**src/rtl/radix4_mult_arbiter.sv**
```systemverilog
// Round-robin arbiter sharing one iterative 32x32 signed multiplier among N_REQ clients.
// A watchdog turns a result that never arrives into an error response.
module radix4_mult_arbiter #(
    parameter int N_REQ       = 4,
    parameter int TIMEOUT_CYC = 256
) (
    input  logic                       CLK,
    input  logic                       rst,
    input  logic [N_REQ-1:0]           req_vld,
    output logic [N_REQ-1:0]           req_rdy,
    input  logic [32*N_REQ-1:0]        req_a,
    input  logic [32*N_REQ-1:0]        req_b,
    output logic [N_REQ-1:0]           rsp_vld,
    input  logic [N_REQ-1:0]           rsp_rdy,
    output logic [63:0]                rsp_c,
    output logic                       rsp_err,
    output logic                       m_vld_in,
    input  logic                       m_rdy_in,
    output logic [31:0]                m_a,
    output logic [31:0]                m_b,
    input  logic                       m_vld_out,
    output logic                       m_rdy_out,
    input  logic [63:0]                m_c,
    output logic [$clog2(N_REQ)-1:0]   grant_id,
    output logic                       busy,
    output logic                       err_sticky
);
    localparam int ID_W = $clog2(N_REQ);
    localparam int WD_W = (TIMEOUT_CYC > 1) ? $clog2(TIMEOUT_CYC) : 1;
    localparam logic [WD_W-1:0] WD_LAST = WD_W'((TIMEOUT_CYC > 0) ? TIMEOUT_CYC - 1 : 0);
    localparam bit WD_EN = (TIMEOUT_CYC != 0);

    typedef enum logic [1:0] {IDLE, ISSUE, WAIT, RESP} state_t;

    state_t             state_q, state_d;
    logic [ID_W-1:0]    rr_ptr_q, rr_ptr_d;
    logic [ID_W-1:0]    grant_id_q, grant_id_d;
    logic signed [31:0] m_a_q, m_a_d;
    logic signed [31:0] m_b_q, m_b_d;
    logic signed [63:0] rsp_c_q, rsp_c_d;
    logic               rsp_err_q, rsp_err_d;
    logic [WD_W-1:0]    wdog_q, wdog_d;
    logic               err_sticky_q, err_sticky_d;

    logic               gnt_found;
    logic [ID_W-1:0]    gnt_idx;
    logic [ID_W-1:0]    scan_idx;

    always_ff @(posedge CLK) begin
        if (rst) begin
            state_q      <= IDLE;
            rr_ptr_q     <= '0;
            grant_id_q   <= '0;
            m_a_q        <= '0;
            m_b_q        <= '0;
            rsp_c_q      <= '0;
            rsp_err_q    <= 1'b0;
            wdog_q       <= '0;
            err_sticky_q <= 1'b0;
        end else begin
            state_q      <= state_d;
            rr_ptr_q     <= rr_ptr_d;
            grant_id_q   <= grant_id_d;
            m_a_q        <= m_a_d;
            m_b_q        <= m_b_d;
            rsp_c_q      <= rsp_c_d;
            rsp_err_q    <= rsp_err_d;
            wdog_q       <= wdog_d;
            err_sticky_q <= err_sticky_d;
        end
    end

    // Search upward from rr_ptr, wrapping, so the last owner has lowest priority.
    always_comb begin
        gnt_found = 1'b0;
        gnt_idx   = '0;
        scan_idx  = '0;
        for (int k = 0; k < N_REQ; k++) begin
            scan_idx = ID_W'((int'(rr_ptr_q) + k) % N_REQ);
            if (!gnt_found && req_vld[scan_idx]) begin
                gnt_found = 1'b1;
                gnt_idx   = scan_idx;
            end
        end
    end

    always_comb begin
        state_d      = state_q;
        rr_ptr_d     = rr_ptr_q;
        grant_id_d   = grant_id_q;
        m_a_d        = m_a_q;
        m_b_d        = m_b_q;
        rsp_c_d      = rsp_c_q;
        rsp_err_d    = rsp_err_q;
        wdog_d       = wdog_q;
        err_sticky_d = err_sticky_q;
        req_rdy      = '0;
        rsp_vld      = '0;
        m_vld_in     = 1'b0;
        m_rdy_out    = 1'b0;

        case (state_q)
            IDLE: begin
                // After a timeout the multiplier may still deliver a stale result; drain it here.
                m_rdy_out = err_sticky_q;
                if (gnt_found) begin
                    for (int i = 0; i < N_REQ; i++) begin
                        if (gnt_idx == ID_W'(i)) begin
                            req_rdy[i] = 1'b1;
                            m_a_d      = req_a[32*i +: 32];
                            m_b_d      = req_b[32*i +: 32];
                        end
                    end
                    grant_id_d = gnt_idx;
                    state_d    = ISSUE;
                end
            end
            ISSUE: begin
                m_vld_in = 1'b1;
                if (m_rdy_in) begin
                    wdog_d  = '0;
                    state_d = WAIT;
                end
            end
            WAIT: begin
                m_rdy_out = 1'b1;
                if (m_vld_out) begin
                    rsp_c_d   = m_c;
                    rsp_err_d = 1'b0;
                    state_d   = RESP;
                end else begin
                    wdog_d = wdog_q + WD_W'(1);
                    if (WD_EN && wdog_q == WD_LAST) begin
                        rsp_c_d      = '0;
                        rsp_err_d    = 1'b1;
                        err_sticky_d = 1'b1;
                        state_d      = RESP;
                    end
                end
            end
            RESP: begin
                for (int i = 0; i < N_REQ; i++) begin
                    if (grant_id_q == ID_W'(i)) begin
                        rsp_vld[i] = 1'b1;
                        if (rsp_rdy[i]) begin
                            rr_ptr_d = ID_W'((i + 1) % N_REQ);
                            state_d  = IDLE;
                        end
                    end
                end
            end
            default: state_d = IDLE;
        endcase
    end

    assign m_a        = m_a_q;
    assign m_b        = m_b_q;
    assign rsp_c      = rsp_c_q;
    assign rsp_err    = rsp_err_q;
    assign grant_id   = grant_id_q;
    assign busy       = (state_q != IDLE);
    assign err_sticky = err_sticky_q;

endmodule

```
**config.mk**
```make
export PLATFORM = asap7
export DESIGN_NAME = radix4_mult_arbiter
export DESIGN_NICKNAME = d
export VERILOG_FILES = /design/src/rtl/radix4_mult_arbiter.sv
export SDC_FILE = /design/constraint.sdc
export NUM_CORES = 1
export LEC_CHECK = 0
export BUFFER_PORTS_ARGS = -buffer_cell BUFx2_ASAP7_75t_R
export CORE_ASPECT_RATIO = 0.5
export CORE_MARGIN = 3
export CORE_UTILIZATION = 52
export CORNER = TC
export DETAILED_ROUTE_END_ITERATION = 7
export GPL_TIMING_DRIVEN = 1
export HOLD_SLACK_MARGIN = 12.0
export PLACE_DENSITY = 0.89
export SYNTH_ARGS = -nofsm -noshare
export SYNTH_HDL_FRONTEND = slang
export SYNTH_SLANG_ARGS = --single-unit
export TNS_END_PERCENT = 20
```
**constraint.sdc**
```tcl
# times in ps, capacitances in fF
create_clock -name CLK -period 520 [get_ports CLK]
set_input_delay 104 -clock CLK [delete_from_list [all_inputs] [get_ports CLK]]
set_output_delay 104 -clock CLK [all_outputs]
set_load 2 [all_outputs]
```
==> results of run 1 <==
worst reg2reg max path, stage by stage (launching register included):
cell and delay, ps:
DFFHQNx1 70, OR3x1 50, OR5x1 60, OR2x2 34
AO21x2 70, AO32x1 105, AND2x2 21
placed cells by master, fill, tap and decap left out, types with 2 or more instances in the layout:
cell type,count
DFFHQNx1,144
INVx3,2
BUFx16f,16
OR3x1,73
INVx6,5
NAND2x1,10
AO32x1,128
NOR2x1,6
BUFx3,11
OR4x1,5
OA211x2,4
AO21x1,22
INVx1,150
INVx5,2
BUFx24,3
AND3x1,16
OR2x2,3
BUFx2,474
AND2x2,266
AO221x1,64
OA21x2,5
AOI21x1,11
layer usage:
layer | GRT usage [%] | up-vias | part of all wire [%]
M3 | 21.1 | 1227 | 42
M1 | - | 4348 | -
M5 | 14.4 | 10 | 21
M7 | 0 | - | 0
M2 | 17.6 | 5834 | 23
M6 | 0.308 | 0 | 0.10
M4 | 6.47 | 522 | 15
sequential cells by signal, summed over array words and instances, names as in the netlist:
| register | cells |
|---|---|
| err_sticky | 1 |
| grant_id | 2 |
| m_a | 32 |
| m_b | 32 |
| rr_ptr_q | 2 |
| rsp_c | 64 |
| rsp_err | 1 |
| state_q | 2 |
| wdog_q | 8 |
layout make-up:
cell class | count | area, sq um
fill | 1059 | 61.7
multi-input combinational | 620 | 62.7
clock buffer | 21 | 6.74
inverter | 151 | 6.62
tap | 76 | 2.22
clock inverter | 10 | 1.25
sequential | 144 | 42.0
timing repair buffer | 486 | 35.7
through the flow:
stage	cells	utilization, %	total power, mW
floorplan	1011	-	0.553
global placement	1477	68.2	0.632
detailed placement	1477	68.2	0.636
CTS	1508	71.8	1.09
global route	1508	71.8	1.11
finish	1508	71.8	1.09
logic make-up (layout without fill, tap and decap cells):
| kind of cell | count (synthesis) | count (layout) |
|---|---|---|
| and+or+nand+nor | 380 | 380 |
| buffers and inverters | 247 | 668 |
| AOI/OAI and AO/OA | 240 | 240 |
| DFF | 144 | 144 |
power breakdown:
part           leakage, nW  internal, mW  switching, mW
Sequential            32.0         0.370        0.00974
Combinational          104         0.129          0.118
Clock                 12.0         0.290          0.169
Total                  148         0.789          0.297
worst max path at each step:
stage,end,slack [ps]
3_3_place_gp,req_rdy[0],104
4_1_cts,req_rdy[0],40
3_5_place_dp,req_rdy[0],101
2_1_floorplan,req_rdy[2],146
5_1_grt,req_rdy[0],25
6_report,req_rdy[0],41
==> results.txt, run 1 <==
status = complete, no violations
Crit. End Element = output pin
Async S/R FF share, synth = 0%
Slowest-stage cell, CP = DFFHQNx1
Worst Hold Class = in2reg
share of cells above drive strength 1 = 55.8%
CTS Sinks = 144
largest family of logic cells by synthesized area = simple AND/OR/NAND/NOR gates
gr usage total = 11.9%
Crit path top cell by count = AO21x1
Final setup violation count = 0
Final Hold Viols = 0
Via density = 7.92
main area contributors after synthesis = DFFHQNx1 35%, AND2x2 20%, AO32x1 13%, AO221x1 7.9%, INVx1 5.6%
port bufs = 474
Num CTS Buffers = 17
cell area after synthesis = 119 sq um
Routed M4 length = 705 um
Detailed Route Iter0 Violations = 379
Mapped Cells = 1011
hold path depth = 2
CP Class = reg2out
final wirelength = 4770 um
hpwl dp = 3760 um
worst setup path startpoint = rr_ptr_q[1]
TritonRoute pass-1 iters = 6
Post-CTS Hold Fix Bufs = 0
Power Density = 6910 mW/mm^2
worst ir drop on vdd = 5550 uV
Slew Limit Fails = 0
die height = 16.7 um
fin worst setup slack = 41.1 ps
XOR/XNOR share of the synthesized area = 0%
CTS-repair resized insts = 0
post-CTS setup buffers = 0
Core Rows = 38
RePlAce Congestion = 0.606
Buffers & Inverters on Critical Path = 2
setup TNS = 0 ps
Die Wd = 27.4 um
number of global-route vias before repair = 11181
Worst Reg2Reg Path Length in Cells = 6
Initial Utilization = 54.3%
first-pass GRT wire length = 6680 um
sequential area share after synthesis = 35.3%
prevailing post-synth register cell = DFFHQNx1
Yosys top cell by area = DFFHQNx1
placed cell areas = 149 sq um
Yosys top cell area share = 35.3%
GR Overflow Total = 0
Worst EP required = 416 ps
FF+latch count, synth = 144
RSZ-0062 raised after global routing = false
Synth Net Count = 1343
reg2reg setup slack = 101 ps
Worst Path Arrival = 375 ps
Avg Cell Area, Syn = 0.118 sq um
Netlist cell types = 25
Max Freq = 2090 MHz
CTS root buffer = BUFx8
worst-margin pin slew = 243 ps
CP Cell Sequence = INVx1 -> AO21x1 -> AO21x1 -> AO22x2 -> AND3x1 -> BUFx2
largest net degree at the start of global routing = 80
die area = 457 sq um
hold path startpoint = rst
reg2reg start = wdog_q[0]
diodes inserted = 0
Area Growth Syn to Fin = 32.3%
adder-cell share of the synthesized area = 0%
clock-pin slew on the worst setup and hold paths = 14 ps
Final period util = 92.1%
Core Box Area = 219 sq um
worst hold path endpoint = wdog_q[3]
DRC = 0
Layout Nets = 1752
Clock Path Buffers = 2
Synth Warn # = 1
compound-gate portion of the synthesized area = 24.7%
Max-Slew Margin vs Limit = 24.1%
delay-heaviest family, CP = compound AO/OA/AOI/OAI gates
Clk Latency, worst-skew pair = 80 ps
crit path launch type = flop
antenna viol nets, final = 0
io pins = 475
Simple-Gate Fraction of Synth Area = 28.1%
CTS tree = built
worst hold slack = 53.8 ps
max-cap violation count = 0
htree depth = 4
critical path's largest stage delay = 76 ps
crit path time final = 479 ps
top-count cell post-synth = AND2x2
R2R Path End = rsp_c[28]
Setup Skew = 7.36 ps
largest fanout on the critical path = 33
number of cells on the critical path = 6
fin area = 157 sq um
Post-Place Setup Slack = 101 ps
DR vias = 11941
M3 wire length = 1980 um
WL M2 = 1090 um
Pleak = 148 nW
Commonest cells post-synth = 266 x AND2x2, 151 x INVx1, 144 x DFFHQNx1, 128 x AO32x1, 85 x BUFx2
WL/cell = 3.16 um
(Power assumes the default switching activity.)
==> run 2, diff against run 1 <==
Settings changed: CORE_MARGIN 3 to unset, RECOVER_POWER set to 100.
==> run 2 against run 1 <==
Effect of this change: clock-buffer cell count grew 1; cell area barely moved; combinational power about the same; core utilization shrank 1.8 points; global-route usage grew 2.6 points; clock power shrank 3%; worst setup slack gained 56 ps; worst hold slack improved by 2.2 ps; sequential cell count is the same; register-to-register slack gained 4 ps; cell count up 0.33%; via count is 2.1% lower; largest power group unchanged.
==> results.txt, run 2 (synthesized netlist as in run 1, its figures left out) <==
first-pass GRT wire length = 5580 um (was 6680 um)
setup TNS = 0 ps (unchanged)
Max-Slew Margin vs Limit = 25.1% (was 24.1%)
CTS-repair resized insts = 0 (unchanged)
die height = 12.7 um (was 16.7 um)
M3 wire length = 1650 um (was 1980 um)
max-cap violation count = 0 (unchanged)
Num CTS Buffers = 17 (unchanged)
Via density = 7.73 (was 7.92)
TritonRoute pass-1 iters = 4 (was 6)
DR vias = 11691 (was 11941)
Core Rows = 39 (was 38)
GR Overflow Total = 0 (unchanged)
Final period util = 81.4% (was 92.1%)
fin worst setup slack = 96.7 ps (was 41.1 ps)
Final Hold Viols = 0 (unchanged)
crit path time final = 423 ps (was 479 ps)
Clk Latency, worst-skew pair = 78 ps (was 80 ps)
Detailed Route Iter0 Violations = 397 (was 379)
share of cells above drive strength 1 = 55.7% (was 55.8%)
Max Freq = 2360 MHz (was 2090 MHz)
critical path's largest stage delay = 75 ps (was 76 ps)
commonest non-fill, non-tap cell in the layout = BUFx2 (unchanged)
worst ir drop on vdd = 4850 uV (was 5550 uV)
largest fanout on the critical path = 7 (was 33)
Power Density = 6810 mW/mm^2 (was 6910 mW/mm^2)
RePlAce Congestion = 0.624 (was 0.606)
most frequent cells in the layout = 479 x BUFx2, 266 x AND2x2, 151 x INVx1 (was 474 x BUFx2, 266 x AND2x2, 150 x INVx1)
delay-heaviest family, CP = compound AO/OA/AOI/OAI gates (unchanged)
Layout Nets = 1754 (was 1752)
Slew Limit Fails = 0 (unchanged)
Cells after DPL = 1481 (was 1477)
Final setup violation count = 0 (unchanged)
CP Cell Sequence = INVx1 -> AO21x1 -> AO21x1 -> AO22x1 -> AND3x1 -> BUFx2 (was INVx1 -> AO21x1 -> AO21x1 -> AO22x2 -> AND3x1 -> BUFx2)
Buffers & Inverters on Critical Path = 2 (unchanged)
DRC = 0 (unchanged)
Area Growth Syn to Fin = 32.4% (was 32.3%)
reg2reg setup slack = 105 ps (was 101 ps)
status = complete, no violations (unchanged)
worst-margin pin slew = 240 ps (was 243 ps)
Worst EP required = 416 ps (about the same)
final wirelength = 3650 um (was 4770 um)
RSZ-0062 raised after global routing = false (unchanged)
Slowest-stage cell, CP = DFFHQNx1 (unchanged)
die area = 297 sq um (was 457 sq um)
number of global-route vias before repair = 11266 (was 11181)
crit path launch type = flop (unchanged)
Post-CTS Hold Fix Bufs = 0 (unchanged)
final non-filler cell total = 1513 (was 1508)
clock-pin slew on the worst setup and hold paths = 14 ps (about the same)
CTS Sinks = 144 (unchanged)
Initial Utilization = 52.9% (was 54.3%)
WL M2 = 1040 um (was 1090 um)
Worst Path Arrival = 319 ps (was 375 ps)
CTS root buffer = BUFx8 (unchanged)
Crit. End Element = output pin (unchanged)
Setup Skew = 7.01 ps (was 7.36 ps)
gr usage total = 14.5% (was 11.9%)
Clock Path Buffers = 2 (unchanged)
Post-Place Setup Slack = 124 ps (was 101 ps)
antenna viol nets, final = 0 (unchanged)
Crit path top cell by count = AO21x1 (unchanged)
hpwl dp = 2730 um (was 3760 um)
Worst Hold Class = in2reg (unchanged)
largest net degree at the start of global routing = 71 (was 80)
max layer used = M6 (unchanged)
diodes inserted = 0 (unchanged)
max reg flops = 64 (unchanged)
port bufs = 474 (unchanged)
WL/cell = 2.41 um (was 3.16 um)
Pleak = 147 nW (was 148 nW)
post-CTS setup buffers = 0 (unchanged)
htree depth = 4 (unchanged)
Core Box Area = 225 sq um (was 219 sq um)
CTS tree = built (unchanged)
io pins = 475 (unchanged)
Die Wd = 23.4 um (was 27.4 um)
Routed M4 length = 548 um (was 705 um)
CP Class = reg2out (unchanged)
## run 2: layout make-up
cell class	count	area, sq um
inverter	151	6.60
clock buffer	22	6.56
multi-input combinational	620	62.7
tap	78	2.27
clock inverter	10	1.44
timing repair buffer	488	35.7
fill	1084	67.3
sequential	144	42.0
## run 2: power breakdown
group	switching, mW	leakage [nW]	internal (mW)
Sequential	0.00977	32.0	0.370
Clock	0.166	11.7	0.280
Combinational	0.116	104	0.129
Total	0.291	147	0.779
## run 2: worst paths after layout
path | end | cells after the start | startpoint
worst max-delay path | req_rdy[0] | 6 | rr_ptr_q[1]
worst min-delay path | wdog_q[4] | 2 | rst
worst max register to register | rsp_c[30] | 6 | wdog_q[0]
worst min register to register | m_b[28] | 2 | m_b[28]
## run 2: routing by layer
layer  vias up  global-route usage (%)
M4         424                    6.28
M6           0                  0.0408
M7           -                       0
M1        4353                       -
M5           2                    9.64
M2        5686                    28.0
M3        1226                    27.8
## run 2: through the flow
stage               util, %  cell area (sq um)  power [mW]  hold slack (ps)
floorplan                 -                119       0.553             64.8
global placement       66.5                149       0.629             62.9
detailed placement     66.5                149       0.632             63.5
CTS                    70.1                157        1.07             50.2
global route           70.0                157        1.10             53.8
finish                 70.0                157        1.07             56.0
## run 2: worst register-to-register path: cells and delay by family, from the launching register on
kind	cells	stage delay, ps
AO/OA/AOI/OAI	2	169
AND/OR/NAND/NOR	4	166
flip-flops	1	69
